[src/rtl/cmd_controller_p_pkg.sv]
// Shared decode constants and state encodings for the command controller.
// Header fields sit in the low byte; the header flag is the word MSB.
package cmd_pkg;

  localparam logic [3:0] OP_LOAD_KEY  = 4'd0;
  localparam logic [3:0] OP_LOAD_BLK  = 4'd1;
  localparam logic [3:0] OP_START     = 4'd2;
  localparam logic [3:0] OP_READ_CFG  = 4'd3;
  localparam logic [3:0] OP_WRITE_CFG = 4'd7;

  localparam int OP_LSB  = 0;
  localparam int OP_MSB  = 3;
  localparam int IDX_LSB = 4;
  localparam int IDX_MSB = 7;

  // Header flag position depends on the word width of the instance.
  function automatic int hdr_bit(input int word_w);
    return word_w - 1;
  endfunction

  typedef enum logic [1:0] {
    ST_IDLE,
    ST_PAYLOAD,
    ST_RESP
  } state_t;

  typedef enum logic [1:0] {
    PL_KEY,
    PL_BLK,
    PL_CFG
  } pl_t;

endpackage

[src/rtl/cmd_shadow_buf.sv]
// Word-serial fill buffer for multi-word payloads. fill_flat already includes
// the word being pushed this cycle so the owner can commit on the last push.
module cmd_shadow_buf #(
  parameter int WORD_W = 32,
  parameter int DEPTH  = 4
) (
  input  logic                    clock,
  input  logic                    reset,
  input  logic                    init,
  input  logic [3:0]              last_idx,
  input  logic                    push,
  input  logic [WORD_W-1:0]       din,
  output logic [DEPTH*WORD_W-1:0] fill_flat,
  output logic                    last
);

  logic [3:0]        cnt_reg;
  logic [3:0]        last_idx_reg;
  logic [WORD_W-1:0] buf_mem [DEPTH];

  always_ff @(posedge clock or posedge reset) begin
    if (reset) begin
      cnt_reg      <= '0;
      last_idx_reg <= '0;
      for (int i = 0; i < DEPTH; i++) buf_mem[i] <= '0;
    end else if (init) begin
      cnt_reg      <= '0;
      last_idx_reg <= last_idx;
    end else if (push) begin
      cnt_reg <= cnt_reg + 4'd1;
      for (int i = 0; i < DEPTH; i++)
        if (cnt_reg == 4'(i)) buf_mem[i] <= din;
    end
  end

  assign last = (cnt_reg == last_idx_reg);

  for (genvar gi = 0; gi < DEPTH; gi++) begin : g_fill
    assign fill_flat[gi*WORD_W +: WORD_W] = (push && cnt_reg == 4'(gi)) ? din : buf_mem[gi];
  end

endmodule

[src/rtl/cmd_controller_p.sv]
// Command front-end: decodes headers, gathers payloads through a shadow
// buffer, commits atomically, pulses engine start and answers config reads.
module cmd_controller_p
  import cmd_pkg::*;
#(
  parameter int WORD_W    = 32,
  parameter int KEY_WORDS = 4,
  parameter int BLK_WORDS = 4,
  parameter int NUM_CH    = 2,
  parameter int CFG_REGS  = 8
) (
  input  logic                                clock,
  input  logic                                reset,
  input  logic [WORD_W-1:0]                   in_word,
  input  logic                                in_valid,
  output logic                                in_ready,
  output logic [WORD_W-1:0]                   out_word,
  output logic                                out_valid,
  input  logic                                out_ready,
  output logic [NUM_CH*KEY_WORDS*WORD_W-1:0]  key_flat,
  output logic [NUM_CH-1:0]                   key_valid,
  output logic [BLK_WORDS*WORD_W-1:0]         blk_flat,
  output logic                                blk_valid,
  output logic                                start,
  output logic [3:0]                          start_ch,
  output logic [CFG_REGS*WORD_W-1:0]          cfg_flat,
  output logic                                err
);

  localparam int         DEPTH      = (KEY_WORDS > BLK_WORDS) ? KEY_WORDS : BLK_WORDS;
  localparam int         HDR        = hdr_bit(WORD_W);
  localparam logic [4:0] NUM_CH_L   = 5'(NUM_CH);
  localparam logic [4:0] CFG_REGS_L = 5'(CFG_REGS);
  localparam logic [3:0] KEY_LAST   = 4'(KEY_WORDS - 1);
  localparam logic [3:0] BLK_LAST   = 4'(BLK_WORDS - 1);

  state_t state_reg, state_next;
  pl_t    pl_kind_reg, pl_kind_next;
  logic   discard_reg, discard_next;
  logic [3:0] pl_idx_reg;
  logic   ready_en_reg;

  logic [KEY_WORDS*WORD_W-1:0] key_mem [NUM_CH];
  logic [NUM_CH-1:0]           key_valid_reg;
  logic [BLK_WORDS*WORD_W-1:0] blk_reg;
  logic                        blk_valid_reg;
  logic [WORD_W-1:0]           cfg_mem [CFG_REGS];
  logic                        start_reg, start_next;
  logic [3:0]                  start_ch_reg;
  logic                        err_reg, err_next;
  logic [WORD_W-1:0]           out_word_reg, cfg_rd;
  logic                        out_valid_reg;

  logic       accept, is_hdr, ch_ok, cfg_ok, push;
  logic [3:0] op, idx;
  logic       buf_init, buf_last, commit, resp_load, resp_done;
  logic [3:0] buf_last_idx;
  logic [DEPTH*WORD_W-1:0] fill_flat;

  assign in_ready = ready_en_reg && (state_reg != ST_RESP);
  assign accept   = in_valid && in_ready;
  assign is_hdr   = in_word[HDR];
  assign op       = in_word[OP_MSB:OP_LSB];
  assign idx      = in_word[IDX_MSB:IDX_LSB];
  assign ch_ok    = {1'b0, idx} < NUM_CH_L;
  assign cfg_ok   = {1'b0, idx} < CFG_REGS_L;
  assign push     = (state_reg == ST_PAYLOAD) && accept;

  cmd_shadow_buf #(.WORD_W(WORD_W), .DEPTH(DEPTH)) u_shadow (
    .clock     (clock),
    .reset     (reset),
    .init      (buf_init),
    .last_idx  (buf_last_idx),
    .push      (push),
    .din       (in_word),
    .fill_flat (fill_flat),
    .last      (buf_last)
  );

  always_ff @(posedge clock or posedge reset) begin
    if (reset) begin
      state_reg    <= ST_IDLE;
      pl_kind_reg  <= PL_KEY;
      discard_reg  <= 1'b0;
      pl_idx_reg   <= '0;
      ready_en_reg <= 1'b0;
    end else begin
      state_reg    <= state_next;
      pl_kind_reg  <= pl_kind_next;
      discard_reg  <= discard_next;
      if (buf_init) pl_idx_reg <= idx;
      ready_en_reg <= 1'b1;
    end
  end

  always_comb begin
    state_next   = state_reg;
    pl_kind_next = pl_kind_reg;
    discard_next = discard_reg;
    buf_init     = 1'b0;
    buf_last_idx = '0;
    start_next   = 1'b0;
    err_next     = 1'b0;
    commit       = 1'b0;
    resp_load    = 1'b0;
    resp_done    = 1'b0;
    case (state_reg)
      ST_IDLE: if (accept) begin
        if (!is_hdr) begin
          err_next = 1'b1;
        end else begin
          case (op)
            OP_LOAD_KEY: begin
              buf_init = 1'b1; buf_last_idx = KEY_LAST; pl_kind_next = PL_KEY;
              discard_next = !ch_ok; err_next = !ch_ok; state_next = ST_PAYLOAD;
            end
            OP_LOAD_BLK: begin
              buf_init = 1'b1; buf_last_idx = BLK_LAST; pl_kind_next = PL_BLK;
              discard_next = 1'b0; state_next = ST_PAYLOAD;
            end
            OP_START: begin
              start_next = ch_ok; err_next = !ch_ok;
            end
            OP_READ_CFG: begin
              resp_load = cfg_ok; err_next = !cfg_ok;
              if (cfg_ok) state_next = ST_RESP;
            end
            OP_WRITE_CFG: begin
              buf_init = 1'b1; buf_last_idx = 4'd0; pl_kind_next = PL_CFG;
              discard_next = !cfg_ok; err_next = !cfg_ok; state_next = ST_PAYLOAD;
            end
            default: err_next = 1'b1;
          endcase
        end
      end
      ST_PAYLOAD: if (accept && buf_last) begin
        commit     = !discard_reg;
        state_next = ST_IDLE;
      end
      ST_RESP: if (out_valid_reg && out_ready) begin
        resp_done  = 1'b1;
        state_next = ST_IDLE;
      end
      default: state_next = ST_IDLE;
    endcase
  end

  always_comb begin
    cfg_rd = '0;
    for (int i = 0; i < CFG_REGS; i++)
      if (idx == 4'(i)) cfg_rd = cfg_mem[i];
  end

  // Committed state only moves on the accept of the final payload word.
  always_ff @(posedge clock or posedge reset) begin
    if (reset) begin
      for (int c = 0; c < NUM_CH; c++) key_mem[c] <= '0;
      for (int r = 0; r < CFG_REGS; r++) cfg_mem[r] <= '0;
      key_valid_reg <= '0;
      blk_reg       <= '0;
      blk_valid_reg <= 1'b0;
      start_reg     <= 1'b0;
      start_ch_reg  <= '0;
      err_reg       <= 1'b0;
      out_word_reg  <= '0;
      out_valid_reg <= 1'b0;
    end else begin
      start_reg    <= start_next;
      start_ch_reg <= start_next ? idx : 4'd0;
      err_reg      <= err_next;
      for (int c = 0; c < NUM_CH; c++)
        if (commit && pl_kind_reg == PL_KEY && pl_idx_reg == 4'(c)) begin
          key_mem[c]       <= fill_flat[KEY_WORDS*WORD_W-1:0];
          key_valid_reg[c] <= 1'b1;
        end
      for (int r = 0; r < CFG_REGS; r++)
        if (commit && pl_kind_reg == PL_CFG && pl_idx_reg == 4'(r))
          cfg_mem[r] <= fill_flat[WORD_W-1:0];
      if (commit && pl_kind_reg == PL_BLK) begin
        blk_reg       <= fill_flat[BLK_WORDS*WORD_W-1:0];
        blk_valid_reg <= 1'b1;
      end else if (start_next) begin
        blk_valid_reg <= 1'b0;
      end
      if (resp_load) begin
        out_word_reg  <= cfg_rd;
        out_valid_reg <= 1'b1;
      end else if (resp_done) begin
        out_word_reg  <= '0;
        out_valid_reg <= 1'b0;
      end
    end
  end

  for (genvar gi = 0; gi < NUM_CH; gi++) begin : g_key
    assign key_flat[gi*KEY_WORDS*WORD_W +: KEY_WORDS*WORD_W] = key_mem[gi];
  end

  for (genvar gi = 0; gi < CFG_REGS; gi++) begin : g_cfg
    assign cfg_flat[gi*WORD_W +: WORD_W] = cfg_mem[gi];
  end

  assign key_valid = key_valid_reg;
  assign blk_flat  = blk_reg;
  assign blk_valid = blk_valid_reg;
  assign start     = start_reg;
  assign start_ch  = start_ch_reg;
  assign err       = err_reg;
  assign out_word  = out_word_reg;
  assign out_valid = out_valid_reg;

endmodule

[config.mk]
export PLATFORM = ihp-sg13g2
export DESIGN_NAME = cmd_controller_p
export DESIGN_NICKNAME = d
export VERILOG_FILES = /design/src/rtl/cmd_controller_p_pkg.sv /design/src/rtl/cmd_shadow_buf.sv /design/src/rtl/cmd_controller_p.sv
export SDC_FILE = /design/constraint.sdc
export NUM_CORES = 2
export LEC_CHECK = 0
export BUFFER_PORTS_ARGS = -buffer_cell sg13g2_buf_4
export CORE_ASPECT_RATIO = 1.2
export CORE_UTILIZATION = 30
export DETAILED_ROUTE_END_ITERATION = 6
export SLEW_MARGIN = 5
export SYNTH_ARGS = -nofsm -noshare
export SYNTH_HDL_FRONTEND = slang
export SYNTH_SLANG_ARGS = --single-unit
export TNS_END_PERCENT = 5
[constraint.sdc]
create_clock -name clock -period 36.7 [get_ports clock]
set_input_delay 1.835 -clock clock [delete_from_list [all_inputs] [get_ports clock]]
set_output_delay 1.835 -clock clock [all_outputs]
set_load 0.05 [all_outputs]
Yosys cells after proc, flatten, opt, wreduce, memory -nomap -nowiden
Cells that the tools add are included.
Widths: inputs -> output; s select.

storage, ports and cells
  output and inout port bits = 683
  word-level logic and storage cells = 166
  register bits after elaboration = 828
  input port bits = 36

cells by class
  multiplexer cells = 54
  reduce and logical (&&, ||, !) cells = 45
  add/subtract/negate cells = 1
  equality and inequality tests = 33
  bitwise gates (word level) = 1
  magnitude comparators = 2

operators with widths
  kind                 count
  $mux 32              14
  $eq 4x3->1 const B   9
  $eq 4x2->1 const B   8
  $mux 1               23
  $logic_and 1x1->1    22
  $mux 2               9
  $eq 4x1->1 const B   4
  $logic_not 4->1      4
  $mux 4               3
  $pmux 2 s3           2
  $reduce_and 3->1     4
  $ne 2x2->1 const B   4
  $ne 3x3->1 const B   2
  $pmux 1 s3           2
  $reduce_and 6->1     1
  $reduce_bool 2->1    3
  $reduce_or 2->1      3
  $add 4x1->4 const B  1
  $eq 2x1->1 const B   2
  $eq 2x2->1 const B   2
  $eq 4x4->1           1
  $logic_not 2->1      2
  $lt 4x2->1 const B   1
  $lt 4x4->1 const B   1
  other kinds (7)      9

Logic depth before layout (Yosys ltp)
  depth after elaboration = 10
  gate-level depth with buffers = 10
  mapped depth without buffers = 5

Cells and area by module
A second synthesis with hierarchy kept.

unflattened totals
  cells, all modules = 2414
  area, all modules = 65033.3 um^2

modules (own cells, without submodules)
  module            instances  cells an instance  area an instance (um^2)  sequential area each (um^2)
  cmd_controller_p  1          1922               52454.0                  33753.3
  cmd_shadow_buf    1          492                12579.2                  6662.5

Worst setup path before layout
Ideal clock, no wire load.

  path kind = input-to-reg
  start point = in in_valid
  end point = reg key_mem, in the netlist key_flat[10]
  arrival time = 2.789 ns
  required time = 36.577 ns
  buffers on the path = 3
  cell stages on the path = 7
  setup slack = 33.788 ns
  setup time = 0.123 ns
  cells stage by stage = and2_1 nand4_1 nor4_2 buf_8 buf_16 buf_16 mux2_1

on the way
  longest elaborated chain between the ends = 6
  elaborated cells between the ends (all ways) = 9
  those cells by class = mux: 3; reduce/logical: 6

RTL lines
  what                             line                     text
  from (decl)                      cmd_controller_p.sv:15   input logic in_valid,
  $logic_and 1x1->1 *              cmd_controller_p.sv:61   assign accept = in_valid && in_ready;
  $logic_and 1x1->1                cmd_controller_p.sv:136  ST_PAYLOAD: if (accept && buf_last) begin
  $mux 1                           cmd_controller_p.sv:136
  $mux 1                           cmd_controller_p.sv:107  case (state_reg)
  $logic_and 1x1->1 (2 in a row)   cmd_controller_p.sv:172  if (commit && pl_kind_reg == PL_KEY && pl_idx_reg == 4'(c)) begin
  to (signal, indexed assignment)  cmd_controller_p.sv:173  key_mem[c] <= fill_flat[KEY_WORDS*WORD_W-1:0];
  to (decl)                        cmd_controller_p.sv:43   logic [KEY_WORDS*WORD_W-1:0] key_mem [NUM_CH];

Mark *: on every way between the ends. The rest lies on a longest branch, timed or not.
A chain may end at the register's enable or synchronous reset.

Worst setup path after layout
  start point = in in_valid
  end point = reg cfg_mem, in the netlist cfg_flat[13]

on the way
  longest elaborated chain between the ends = 6
  elaborated cells between the ends (all ways) = 9
  those cells by class = mux: 3; reduce/logical: 6

RTL lines
  what                             line                     text
  $logic_and 1x1->1 *              cmd_controller_p.sv:61
  $logic_and 1x1->1                cmd_controller_p.sv:136
  $mux 1                           cmd_controller_p.sv:136
  $mux 1                           cmd_controller_p.sv:107
  $logic_and 1x1->1 (2 in a row)   cmd_controller_p.sv:177  if (commit && pl_kind_reg == PL_CFG && pl_idx_reg == 4'(r))
  to (signal, indexed assignment)  cmd_controller_p.sv:178  cfg_mem[r] <= fill_flat[WORD_W-1:0];
  to (decl)                        cmd_controller_p.sv:47   logic [WORD_W-1:0] cfg_mem [CFG_REGS];

Marks and branches as above.

==> impl_metrics.yaml <==
status:
  status: "finished, violations left"
  violations: "fanout limit"
worst_setup_path:
  crit_start: "in_valid"
  cp_common_cell: "buf_1"
  cp_top_family: "simple AND/OR/NAND/NOR gates"
  r2r_cells: 7
  start_kind: "input port"
  cp.arrival_ps: 4710
  required_ps: 36950
  path_cells: "buf_4 -> and2_1 -> nand4_1 -> nor4_1 -> buf_1 -> buf_1 -> buf_1 -> mux2_1"
  reg2reg_from: "u_shadow.cnt_reg[2]"
  reg2reg_to: "cfg_flat[13]"
  crit_slowest_cell: "nor4_1"
  worstSetupPathType: "in2reg"
  worst_setup_path_end_kind: "register"
  cpPeakStageDelay_ps: 980
  worst-path-buf-inv: 4
  worst-path-max-fanout: 8
  reg2reg_setup_slack_ps: 33490
floorplan:
  core_area_um2: 211000
  rows: 133
  die_w_um: 456
  tapCellCount: 0
  dieArea_um2: 246000
  dieHeight_um: 540
  num_io_pins: 719
  start_util: 0.302
global_routing:
  grt_pass1_vias: 22699
  grt_pass1_wl_um: 217000
  antenna_found_initial: 3
  gr-usage-all-layers: 0.0811
  grt-ovfl-total: 0
  grt_max_degree: 17
sta:
  setup_tns_ps: 0
  skew_ps: 25.6
  relSlewSlack: 0.522
  fin_crit_ps: 4460
  fin_ws_ps: 32240
  final_max_slew_viol_count: 0
  fin_crit_sh: 0.121
  setup_viol: 0
  finalHoldViolCount: 0
  rsz0062_at_grt: "no"
  drv_fanout: 1
  tightest_slew_ps: 1200
  fmax_mhz: 224
power:
  ir_worst_vdd_mv: 0.411
  leakagePower_nw: 9050
  power.density_nw_per_um2: 28.1
clock_tree:
  cts_tree: "built"
  cts_buffer_depth: 3
  clk_latency_ps: 380
  numCtsBuffers: 120
  cts_resized: 0
  clkTransAtPathRegs_ps: 20
  root_buffer: "buf_16"
  htreeDepth: 4
  cts_setup_buffers: 0
  holdBufCountCts: 0
  clock-sinks: 822
routing:
  highest_layer: "Metal5"
  wire_per_inst_um: 51.4
  remaining_drc_errors: 0
  routed_wl_um: 156000
  drt_iter0_drc: 912
  metal4WireLength_um: 1310
  vias: 20013
  route.layer.metal2.wl_um: 73700
  firstDrtPassIters: 5
  postRouteAntennaNets: 0
  via_per_inst: 6.58
  routed-wl-metal3_um: 81300
cells_and_area:
  mostFrequentLayoutCell: "dfrbpq_1"
  drive_gt1_frac: 0.281
  nets: 3063
  fill_cells: 12310
  layout_common_cells: "822 x dfrbpq_1, 807 x mux2_1, 715 x buf_4"
  syn_to_final_growth_pct: 22.2
yosys:
  ys_warn_count: 1
  synth-seq-cells: 822
  ys_types: 35
  postSynthAreaPerCell_um2: 29.8
  netlist_area_um2: 63700
  syn_inst: 2141
  yosysSeqAreaShare: 0.632
  synth_flop_cell: "dfrbpq_1"
placed_design:
  gp_congestion: 0.592
  hpwl_um: 126000
  place_ws_ps: 31840
  portBuffers: 715
min_path:
  min_path_type: "reg2reg"
  min_to: "out_word[6]"
  hold_path.startpoint: "out_word[6]"
  whs_path_depth: 1
job:
  maxCapViolCount: 0
## metal layers
metal   up-vias  global-route usage
Metal1    10058                   -
Metal2     9786               0.174
Metal3      167               0.151
Metal4        2            0.000424
Metal5        -                   0
## worst reg2reg max path: stages (launching register included)
cell and delay [ps]:
dfrbpq_1 200, nor2_2 170, nand4_1 390, nor4_1 980
buf_1 440, buf_1 300, buf_1 370, mux2_1 240
## worst max-delay path by stage
stage,end,depth (start not counted)
2_1_floorplan,blk_flat[0],1
3_3_place_gp,cfg_flat[87],8
3_5_place_dp,cfg_flat[18],8
4_1_cts,cfg_flat[13],8
5_1_grt,cfg_flat[13],8
6_report,cfg_flat[13],8
## metrics by stage
stage / hold WS [ps] / power, W / instance area, um2 / cells / utilization
2_1_floorplan: 302 / 0.00143 / 63700 / 2143 / -
3_3_place_gp: 301 / 0.00141 / 71900 / 2905 / 0.341
3_5_place_dp: 305 / 0.00141 / 71900 / 2905 / 0.341
4_1_cts: 313 / 0.00219 / 77800 / 3035 / 0.368
5_1_grt: 317 / 0.00223 / 77800 / 3035 / 0.368
6_report: 311 / 0.00218 / 77800 / 3041 / 0.368
## cells in the mapped netlist, drive strengths merged (5+ instances only)
library cell | count | share of area
a21o | 33 | 0.0066
and3 | 32 | 0.0064
buf | 278 | 0.071
dfrbpq | 822 | 0.63
inv | 10 | 0.00085
mux2 | 807 | 0.23
mux4 | 64 | 0.038
nand2 | 8 | 0.00091
nand2b | 7 | 0.0011
nand4 | 8 | 0.0014
nor2 | 15 | 0.0018
nor2b | 7 | 0.0011
nor3 | 6 | 0.00097
nor4 | 13 | 0.0026
o21ai | 6 | 0.00085
or2 | 5 | 0.00071
## final cells by class
cell class	instances	area [um2]	share of cell area
Antenna cell	6	32.7	0.000420
Clock buffer	129	5850	0.0752
Clock inverter	1	7.26	0.0000933
Inverter	10	54.4	0.000700
Multi-Input combinational cell	1029	18800	0.242
Sequential cell	822	40300	0.518
Tie cell	4	29.0	0.000373
Timing Repair Buffer	1040	12700	0.164
## power by group
part           switching [W]  internal [W]
logic              0.0000866     0.0000432
registers          0.0000107       0.00126
clock network       0.000266      0.000510
## logic make-up after synthesis
| logic type | Yosys count | synth area share |
|---|---|---|
| AO/OA/AOI/OAI | 46 | 0.00866 |
| multiplexers | 871 | 0.268 |
| other | 2 | 0.000228 |
| AND/OR/NAND/NOR | 108 | 0.0179 |
| XOR/XNOR | 4 | 0.000912 |
| flip-flops | 822 | 0.632 |
| buffers and inverters | 288 | 0.0720 |
(Power assumes the default switching activity.)
